File: src/rtl/divider_seq.sv
// Sequential FP32 divider: restoring radix-2 division on 24-bit significands,
// one quotient bit per clock, fixed latency, truncating, with overflow/underflow flags.
module divider_seq #(
  parameter int QBITS = 25,
  parameter int EXPW  = 10
) (
  input  logic        clk,
  input  logic        rst_n,
  input  logic        start,
  input  logic [31:0] A,
  input  logic [31:0] B,
  output logic        busy,
  output logic        done,
  output logic [31:0] S,
  output logic        overflag,
  output logic        underflag
);

  localparam logic [1:0] IDLE = 2'd0;
  localparam logic [1:0] DIV  = 2'd1;
  localparam logic [1:0] NORM = 2'd2;
  localparam logic [1:0] DONE = 2'd3;

  logic [1:0]       state_q, state_d;
  logic [4:0]       cnt_q, cnt_d;
  logic [25:0]      rem_q, rem_d;
  logic [QBITS-1:0] quo_q, quo_d;
  logic [23:0]      fracb_q, fracb_d;
  logic [7:0]       expa_q, expa_d;
  logic [7:0]       expb_q, expb_d;
  logic             sign_q, sign_d;
  logic [31:0]      s_q, s_d;
  logic             over_q, over_d;
  logic             under_q, under_d;
  logic             done_q, done_d;
  logic             busy_q, busy_d;

  logic [25:0]        trial_s;
  logic               ge_s;
  logic signed [EXPW-1:0] exp_s;
  logic [22:0]        frac_s;

  // Next-state, datapath iteration and result normalisation.
  always_comb begin
    state_d = state_q;
    cnt_d   = cnt_q;
    rem_d   = rem_q;
    quo_d   = quo_q;
    fracb_d = fracb_q;
    expa_d  = expa_q;
    expb_d  = expb_q;
    sign_d  = sign_q;
    s_d     = s_q;
    over_d  = over_q;
    under_d = under_q;
    done_d  = 1'b0;

    // Compare before shifting so the first bit lands in Q[24]: Q = floor(fracA*2^24/fracB).
    trial_s = rem_q - {2'b00, fracb_q};
    ge_s    = (rem_q >= {2'b00, fracb_q});

    exp_s = $signed({{(EXPW-8){1'b0}}, expa_q}) - $signed({{(EXPW-8){1'b0}}, expb_q})
          + (quo_q[QBITS-1] ? $signed(EXPW'(127)) : $signed(EXPW'(126)));
    if (quo_q[QBITS-1]) begin
      frac_s = quo_q[23:1];
    end else begin
      frac_s = quo_q[22:0];
    end

    case (state_q)
      IDLE: begin
        if (start) begin
          sign_d  = A[31] ^ B[31];
          expa_d  = A[30:23];
          expb_d  = B[30:23];
          rem_d   = {2'b00, 1'b1, A[22:0]};
          fracb_d = {1'b1, B[22:0]};
          quo_d   = {QBITS{1'b0}};
          cnt_d   = 5'd0;
          over_d  = 1'b0;
          under_d = 1'b0;
          state_d = DIV;
        end else begin
          state_d = IDLE;
        end
      end
      DIV: begin
        if (ge_s) begin
          rem_d = {trial_s[24:0], 1'b0};
        end else begin
          rem_d = {rem_q[24:0], 1'b0};
        end
        quo_d = {quo_q[QBITS-2:0], ge_s};
        if (cnt_q == 5'd24) begin
          cnt_d   = 5'd0;
          state_d = NORM;
        end else begin
          cnt_d   = cnt_q + 5'd1;
          state_d = DIV;
        end
      end
      NORM: begin
        if (expb_q == 8'd0) begin
          s_d    = {sign_q, 8'hFF, 23'd0};
          over_d = 1'b1;
        end else if (expa_q == 8'd0) begin
          s_d = {sign_q, 31'd0};
        end else if (exp_s >= $signed(EXPW'(255))) begin
          s_d    = {sign_q, 8'hFF, 23'd0};
          over_d = 1'b1;
        end else if (exp_s <= $signed(EXPW'(0))) begin
          s_d     = {sign_q, 31'd0};
          under_d = 1'b1;
        end else begin
          s_d = {sign_q, exp_s[7:0], frac_s};
        end
        done_d  = 1'b1;
        state_d = DONE;
      end
      DONE: begin
        state_d = IDLE;
      end
      default: begin
        state_d = IDLE;
      end
    endcase

    busy_d = (state_d != IDLE);
  end

  // State and output registers; reset aborts any operation in flight.
  always_ff @(posedge clk or negedge rst_n) begin
    if (!rst_n) begin
      state_q <= IDLE;
      cnt_q   <= 5'd0;
      rem_q   <= 26'd0;
      quo_q   <= {QBITS{1'b0}};
      fracb_q <= 24'd0;
      expa_q  <= 8'd0;
      expb_q  <= 8'd0;
      sign_q  <= 1'b0;
      s_q     <= 32'd0;
      over_q  <= 1'b0;
      under_q <= 1'b0;
      done_q  <= 1'b0;
      busy_q  <= 1'b0;
    end else begin
      state_q <= state_d;
      cnt_q   <= cnt_d;
      rem_q   <= rem_d;
      quo_q   <= quo_d;
      fracb_q <= fracb_d;
      expa_q  <= expa_d;
      expb_q  <= expb_d;
      sign_q  <= sign_d;
      s_q     <= s_d;
      over_q  <= over_d;
      under_q <= under_d;
      done_q  <= done_d;
      busy_q  <= busy_d;
    end
  end

  assign busy      = busy_q;
  assign done      = done_q;
  assign S         = s_q;
  assign overflag  = over_q;
  assign underflag = under_q;

endmodule

File: config.mk
export PLATFORM = ihp-sg13g2
export DESIGN_NAME = divider_seq
export DESIGN_NICKNAME = d
export VERILOG_FILES = /design/src/rtl/divider_seq.sv
export SDC_FILE = /design/constraint.sdc
export NUM_CORES = 1
export LEC_CHECK = 0
export BUFFER_PORTS_ARGS = -buffer_cell sg13g2_buf_2
export CAP_MARGIN = 0
export CORE_UTILIZATION = 45
export DETAILED_ROUTE_END_ITERATION = 16
export PLACE_DENSITY = 0.73
export SLEW_MARGIN = 20
export SYNTH_ARGS = -nofsm -noshare
export SYNTH_HDL_FRONTEND = slang
export SYNTH_SLANG_ARGS = --single-unit
File: constraint.sdc
create_clock -name clk -period 2.5 [get_ports clk]
set_input_delay 0.125 -clock clk [delete_from_list [all_inputs] [get_ports clk]]
set_output_delay 0.125 -clock clk [all_outputs]
set_load 0.005 [all_outputs]
# Word-level counts from Yosys, hierarchy flattened
# Cells that the tools add are included.
# word_totals
input_bits,67
out_inout_bits,36
wordCells,70
register_bits,135
# classes
n_bitwise,1
reduce_logical,10
addsub,4
mux,28
magnitude_cmp,3
eq_ne,11
# op_table
cell,count
$mux W31,4
$mux W26,2
$pmux W26 S2,1
$pmux W25 S2,1
$ge A26 B24 Y1,1
$mux W25,1
$sub A25 B24 Y25,1
$mux W23,1
$logic_not A8 Y1,2
$mux W1,11
$add A9 B8 Y10,1
$ge A10 B9 Y1 const B,1
$le A10 B1 Y1 const B,1
$mux W5,2
$ne A2 B2 Y1 const B,5
$pmux W5 S2,1
$sub A8 B8 Y9,1
$pmux W2 S4,1
$ne A3 B3 Y1 const B,2
$reduce_and A6 Y1,1
$reduce_bool A2 Y1,3
$add A5 B1 Y5 const B,1
$eq A5 B5 Y1 const B,1
$eq A2 B2 Y1 const B,2
7 further kinds,9

# Logic depth before layout (Yosys ltp)
# Gate-level depths: netlist (run 1).
# logic_depth
word_depth,8
depth_mapped,15
ltp_nobuf,12

# Least setup slack after synthesis (run 1)
# Ideal clock, no wire load.
# synth_path
path_kind,register to register
startpoint,reg expb_q[0]
endpoint,reg s_q[10] (netlist: S[10])
required_ns,2.384
synth_period_minus_slack_ns,2.186
stages_incl_launch_ff,16
setup_slack_ns,0.314
n_path_buf,3
setup_time_ns,0.116
arrival_ns,2.070
path_cell_list,dfrbpq_1 > buf_16 > nor2b_2 > o21ai_1 > a21oi_2 > o21ai_1 > a221oi_1 > o21ai_1 > mux2_1 > o21ai_1 > nand4_1 > a21oi_2 > and3_1 > buf_8 > buf_16 > a21o_1
# synth_between
elab_chain_cells,7
elab_cells_between_ends,9
classes_between,add/sub: 2; order compare: 2; mux: 4; reduce/logical: 1
# synth_rtl
element,line,text
start: declaration,30,"logic [7:0] expb_q, expb_d;"
start signal: assignment,154,expb_q <= expb_d;
$sub A8 B8 Y9,62,"exp_s = $signed({{(EXPW-8){1'b0}}, expa_q}) - $signed({{(EXPW-8){1'b0}}, expb_q})"
$add A9 B8 Y10,63,+ (quo_q[QBITS-1] ? $signed(EXPW'(127)) : $signed(EXPW'(126)));
$le A10 B1 Y1,111,end else if (exp_s <= $signed(EXPW'(0))) begin
$mux W31,111,
$mux W31,108,end else if (exp_s >= $signed(EXPW'(255))) begin
$mux W31,106,end else if (expa_q == 8'd0) begin
$mux W31 (*),103,if (expb_q == 8'd0) begin
end signal: assignment,142,s_q <= 32'd0;
end signal: assignment,156,s_q <= s_d;
end: declaration,32,"logic [31:0] s_q, s_d;"
# Mark *: on every way between the ends. The rest lies on a longest branch, timed or not.
# A chain may end at the register's enable or synchronous reset.

# Final worst setup path (run 1)
# layout_path
startpoint,reg expb_q[0]
endpoint,reg s_q[9] (netlist: S[9])
# The elaborated chain is that of the path after synthesis.

==> impl_results.md, run 1 <==
* Outcome: finished, violations left
* Violated checks: max-fanout violations
* Largest cells by area after synthesis: dfrbpq_1 46%, mux2_1 6.6%, o21ai_1 5.7%
* Share of the synthesized area in the top cell type at 46.38%
* First-pass GRT wire length at 45930 µm
* DRT Pass-1 Iters at 5
* Tap cells at 0
* Synth warnings at 1
* Total Wirelength at 28310 µm
* Routed len/inst at 25.30 µm
* WP data arrival at 2.64 ns
* Worst endpoint required time at 2.75 ns
* DIE HEIGHT at 213.0 µm
* Tcrit/Tclk final at 95.49%
* GRT Total Usage at 8.514%
* Clk pin slew, worst setup/hold paths at 0.02 ns
* Ant. Diodes at 0
* Placed wire-length estimate at 20810 µm
* Max-fanout violation count at 1
* Worst-Skew Late Latency at 0.37 ns
* Die ar. at 45370 µm²
* Fin cells at 1119
* Mapped Cells at 883
* Largest net degree at the start of global routing at 17
* # rows at 46
* Drt drc at 0
* Leakage at 962.1 nW
* Vias in the first global route at 7122
* Syn Area/Cell at 16.15 µm²
* Vias per inst at 6.094
* Worst r2r path cells at 13
* PwrDens at 666.3 nW/µm²
* Slew headroom at 85.39%
* RD Place Congestion at 0.4986
* Inst Count DP at 1002
* Area delta synth->final at 23.48%
* Final Power at 0.01173 W
* Share of the yosys chip area belonging to registers at 46.38%
* Initial antenna violation count at 0
* Least-Margin Pin Slew at 0.3663 ns
* Core Util, Final at 57.02%
* CP Launch Type: flip-flop
* Worst setup EP type: flip-flop
* Layout Nets at 1181
* I/O Buffers at 102
* Hold Path End: sign_q
* H-tree lvl count at 5
* HP Start: A[31]
* Die W at 213.0 µm
* Fmax at 0.4189 GHz
* Netlist cell types at 36
* Worst hold stages at 3
* Final Hold Fails at 0
* Initial Util at 46.18%
* Initial DRC Count at 437
* Final slew viol count at 0
* Reg2Reg Setup Slack at 0.11 ns
* Routed Metal2 length at 15330 µm
* Period minus WS final at 2.387 ns
* Yosys top cell by area: dfrbpq_1
* Core box area at 30880 µm²
* CTS tree: done
* Metal4 WL at 650 µm
* Metal3 wire len at 12330 µm
* Vias at 6819
* Final Skew at 0.01390 ns
* Root Driver: buf_8
* Final setup vio count at 0
* Max Cap Violations at 0
* Clk buf depth at 3
* R2r endpoint: S[9]
* FF+latch count, synth at 135
* Worst Hold Class: primary input to flip-flop
* Critical setup path kind: flip-flop to flip-flop
* Sinks on Clock Net at 135
* Reg-to-reg startpoint: expb_q[0]
* Synthesized net count at 950
* TritonCTS Buffers at 49
* Total gr overflow at 0
* DRT antenna net count at 0
* Top-Level Pins at 103
* Crit-path max FO at 8
* Area of the mapped netlist at 14260 µm²
* VDD IR max at 11660 µV
* Layout cell share with drive strength beyond 1 at 14.83%
## area by class of cell
type                            instances  area (µm²)
Timing Repair Buffer                  238        2424
Sequential cell                       135        6617
Multi-Input combinational cell        631        6672
Clock inverter                          7       38.10
Fill cell                            1633       13270
Clock buffer                           49        1504
Inverter                               59       352.0
## how the worst max path moves through the flow
stage / from / end / slack (ns) / cells after the start
global placement: expb_q[0] / S[12] / 0.15 / 13
global route: expb_q[0] / S[9] / -0.05 / 13
floorplan: expb_q[0] / S[10] / 0.31 / 15
finish: expb_q[0] / S[9] / 0.11 / 13
detailed placement: expb_q[0] / S[14] / 0.03 / 13
CTS: expb_q[0] / S[9] / 0.02 / 13
## worst max-delay path: stages (launching register included)
cell	delay, ns
dfrbpq_2	0.22
nor2b_2	0.14
o21ai_1	0.09
a21oi_2	0.10
o21ai_1	0.10
a221oi_1	0.25
o21ai_1	0.19
mux2_1	0.15
o21ai_1	0.22
nand4_1	0.22
a21oi_2	0.12
and3_2	0.20
buf_2	0.15
a21o_1	0.12
## cell usage after synthesis
cell type	count
dfrbpq_1	135
nand2_1	103
o21ai_1	90
inv_1	57
mux2_1	52
buf_1	46
nor2_1	46
a22oi_1	39
xnor2_1	38
and2_1	34
a21oi_1	32
a21o_1	30
nand2b_1	29
nor2b_1	24
xor2_1	21
a221oi_1	15
nand3_1	15
nor3_1	12
nor4_1	11
and3_1	8
nand4_1	8
buf_2	5
buf_16	4
or2_1	4
or4_1	4
a21oi_2	3
and4_1	3
nand3b_1	3
nor2b_2	3
buf_8	2
or3_1	2
buf_4	1
inv_16	1
inv_2	1
mux2_2	1
or3_2	1
## registers in the layout, indices dropped and copies added, names as in the netlist
name,count
S,32
rem_q,26
quo_q,25
fracb_q,24
expa_q,8
expb_q,8
cnt_q,5
state_q,2
busy,1
done,1
overflag,1
sign_q,1
underflag,1
## power breakdown
part / switching [W] / internal (W) / total, W
combinational: 0.00222 / 0.00212 / 0.00434
sequential: 0.000577 / 0.00411 / 0.00469
clock: 0.000801 / 0.00190 / 0.00270
total: 0.00360 / 0.00813 / 0.0117
## repair_timing
item                                    in CTS  in global routing
endpoints found under the setup margin       0                 23
hold buffers                                55                  1
setup buffers                                0                  5
gates resized for setup                      0                  4
hold endpoints to repair                    55                  1
## routing by layer
metal / up-vias / GRT usage, % / part of all wire (%)
Metal5: - / 0 / 0
Metal4: 0 / 0.009739 / 2.3
Metal3: 130 / 13.22 / 44
Metal2: 3091 / 21.69 / 54
Metal1: 3598 / - / -
## cell usage in the layout, fill, tap and decap left out, types with 4 or more instances in the layout
master         count
nor4_1            11
and2_1            34
a21o_1            30
and3_1             7
nand3_1           15
nor3_1            12
xnor2_1           38
xor2_1            21
a22oi_1           39
nor2_1            46
inv_1             64
or2_1              4
mux2_1            52
buf_1             78
a21oi_1           32
buf_2            104
nor2b_1           24
buf_16            16
o21ai_1           90
dlygate4sd3_1     56
or4_1              4
dfrbpq_1         133
nand4_1            8
a221oi_1          15
nand2_1          103
nand2b_1          29
buf_8             33
## stage by stage
stage | cell area (µm²) | setup slack [ns] | hold WS (ns) | setup TNS, ns
2_1_floorplan | 14260 | 0.3140 | 0.2206 | 0
3_3_place_gp | 15110 | 0.1478 | 0.2797 | 0
3_5_place_dp | 15110 | 0.03347 | 0.2850 | 0
4_1_cts | 17550 | 0.02494 | 0.002063 | 0
5_1_grt | 17610 | -0.04970 | 0.0003919 | -0.6713
6_report | 17610 | 0.1128 | 0.01968 | 0
## kinds of logic after synthesis
group                  after synthesis  share of synthesized area (%)
buffers and inverters              117                          6.834
flip-flops                         135                          46.38
XOR/XNOR                            59                          6.006
AND/OR/NAND/NOR                    310                          18.78
AO/OA/AOI/OAI                      209                          15.23
multiplexers                        53                          6.757
Note: power is estimated with default switching activity, not from simulation.
==> inputs of run 2 (changes only) <==
Settings changed: CORE_ASPECT_RATIO set to 0.9, SETUP_SLACK_MARGIN set to 0.4.
==> impl_results.md, run 2 (same netlist as run 1, synthesis figures left out) <==
* First-pass GRT wire length at 45550 µm (was 45930 µm)
* I/O Buffers at 102 (unchanged)
* Drt drc at 0 (unchanged)
* RSZ-0062 raised after global routing: true
* CTS tree: done (unchanged)
* H-tree lvl count at 5 (unchanged)
* Placed wire-length estimate at 20090 µm (was 20810 µm)
* Worst hold stages at 5 (was 3)
* Final Hold Fails at 0 (unchanged)
* Tcrit/Tclk final at 90.98% (was 95.49%)
* Routed Metal2 length at 15660 µm (was 15330 µm)
* Clk buf depth at 3 (unchanged)
* Initial DRC Count at 472 (was 437)
* Slew headroom at 84.84% (was 85.39%)
* Layout Nets at 1247 (was 1181)
* Clk pin slew, worst setup/hold paths at 0.02 ns (about the same)
* DIE HEIGHT at 203.9 µm (was 213.0 µm)
* CP peak stage delay at 0.22 ns (was 0.25 ns)
* Highest-count cells in the layout ignoring fill and taps: 126 x dfrbpq_1, 117 x buf_2, 116 x buf_1, 99 x nand2_1, 90 x o21ai_1 (was 133 x dfrbpq_1, 104 x buf_2, 103 x nand2_1, 90 x o21ai_1, 78 x buf_1)
* WP data arrival at 2.52 ns (was 2.64 ns)
* Fmax at 0.4396 GHz (was 0.4189 GHz)
* PwrDens at 672.0 nW/µm² (was 666.3 nW/µm²)
* # rows at 44 (was 46)
* Die W at 222.6 µm (was 213.0 µm)
* Area delta synth->final at 29.13% (was 23.48%)
* Metal3 wire len at 12240 µm (was 12330 µm)
* Critical setup path kind: flip-flop to flip-flop (unchanged)
* Max Cap Violations at 0 (unchanged)
* Initial Util at 45.80% (was 46.18%)
* Routed len/inst at 24.65 µm (was 25.30 µm)
* Number of flip-flops in the largest register at 32 (unchanged)
* Metal4 WL at 1363 µm (was 650 µm)
* Leakage at 943.0 nW (was 962.1 nW)
* Layout cell share with drive strength beyond 1 at 18.11% (was 14.83%)
* Worst setup EP type: flip-flop (unchanged)
* Largest net degree at the start of global routing at 17 (unchanged)
* Sinks on Clock Net at 135 (unchanged)
* Final Power at 0.01237 W (was 0.01173 W)
* HP Start: A[17] (was A[31])
* Setup TNS at 0 ns (unchanged)
* TritonCTS Buffers at 49 (unchanged)
* Least-Margin Pin Slew at 0.3801 ns (was 0.3663 ns)
* Reg2Reg Setup Slack at 0.23 ns (was 0.11 ns)
* Initial antenna violation count at 0 (unchanged)
* CP Launch Type: flip-flop (unchanged)
* Critical Path, Cell by Cell: nor2b_2 > o21ai_1 > a21oi_2 > o21ai_1 > buf_1 > buf_1 > buf_2 > buf_8 > buf_8 > nand3b_1 > a21oi_2 > nand4_1 > buf_1 > a21oi_2 > and3_2 > buf_2 > a21o_1 (was nor2b_2 > o21ai_1 > a21oi_2 > o21ai_1 > a221oi_1 > o21ai_1 > mux2_1 > o21ai_1 > nand4_1 > a21oi_2 > and3_2 > buf_2 > a21o_1)
* Critical Path Slowest Stage Cell: and3_2 (was a221oi_1)
* Fin cells at 1187 (was 1119)
* Commonest non-fill, non-tap cell in the layout: dfrbpq_1 (unchanged)
* Core box area at 31140 µm² (was 30880 µm²)
* Top-Level Pins at 103 (unchanged)
* GRT Total Usage at 8.376% (was 8.514%)
* DRT antenna net count at 0 (unchanged)
* R2r endpoint: S[3] (was S[9])
* Tap cells at 0 (unchanged)
* Final setup vio count at 0 (unchanged)
* Worst Hold Class: primary input to flip-flop (unchanged)
* Inst Count DP at 1001 (was 1002)
* DRT Pass-1 Iters at 4 (was 5)
* Total Wirelength at 29260 µm (was 28310 µm)
* Period minus WS final at 2.275 ns (was 2.387 ns)
* Core Util, Final at 59.14% (was 57.02%)
* Violated checks: max-fanout violations (unchanged)
* Outcome: finished, violations left (unchanged)
* Die ar. at 45390 µm² (was 45370 µm²)
* Worst r2r path cells at 17 (was 13)
* RD Place Congestion at 0.4893 (was 0.4986)
* Max-fanout violation count at 1 (unchanged)
* Ant. Diodes at 0 (unchanged)
* Hold Slack at 0.03328 ns (was 0.01968 ns)
* Crit-path max FO at 5 (was 8)
* Hold Path End: rem_q[17] (was sign_q)
* Total gr overflow at 0 (unchanged)
* VDD IR max at 8072 µV (was 11660 µV)
* Worst-Skew Late Latency at 0.37 ns (about the same)
* Final Skew at 0.007646 ns (was 0.01390 ns)
* Final slew viol count at 0 (unchanged)
* Reg-to-reg startpoint: expb_q[0] (unchanged)
* Vias at 7181 (was 6819)
* Vias per inst at 6.050 (was 6.094)
* Root Driver: buf_8 (unchanged)
* Vias in the first global route at 7154 (was 7122)
* Worst endpoint required time at 2.75 ns (about the same)
## run 2: routing by layer
metal / part of all wire [%] / GRT usage, %
Metal2: 54 / 21.01
Metal3: 42 / 13.03
Metal4: 4.7 / 0.1994
Metal5: 0.0034 / 0
## run 2: worst max-delay path, delay by kind of cell (launching register included)
kind | cells | cell delay [ns]
AOI/OAI and AO/OA | 6 | 0.72
buffers and inverters | 7 | 0.62
DFF | 1 | 0.18
and+or+nand+nor | 4 | 0.63
## run 2: timing repair
item,CTS,global route
pin swaps,13,40
endpoints found under the setup margin,54,57
endpoints found under the hold margin,61,0
setup buffers,36,32
hold buffers,60,0
gates resized for setup,23,37
## run 2: power by group
group	total (W)	internal, W	switching [W]
Clock	0.00272	0.00191	0.000807
Sequential	0.00468	0.00412	0.000563
Combinational	0.00497	0.00254	0.00243
## run 2: layout make-up
type / count / area (µm²)
multi-input cells: 631 / 6733
inverters: 59 / 353.8
repair buffers: 304 / 3139
fillers: 1604 / 12720
clock inverters: 7 / 38.10
flip-flops and latches: 135 / 6630
clock buffers: 51 / 1519
## run 2: worst max path at each step
stage | from | end | slack, ns
after floorplan | expb_q[0] | S[10] | 0.36
after global placement | expb_q[0] | S[12] | 0.19
after detailed placement | expb_q[0] | S[13] | 0.09
after global routing | expb_q[0] | S[0] | 0.13
after CTS | expb_q[0] | overflag | 0.38
final | expb_q[0] | S[3] | 0.23
## run 2: metrics by stage
step / area, µm² / worst slack [ns]
after floorplan: 14260 / 0.3573
after global placement: 15110 / 0.1915
after detailed placement: 15110 / 0.08632
after CTS: 18000 / 0.3753
after global routing: 18410 / 0.1288
final: 18410 / 0.2255
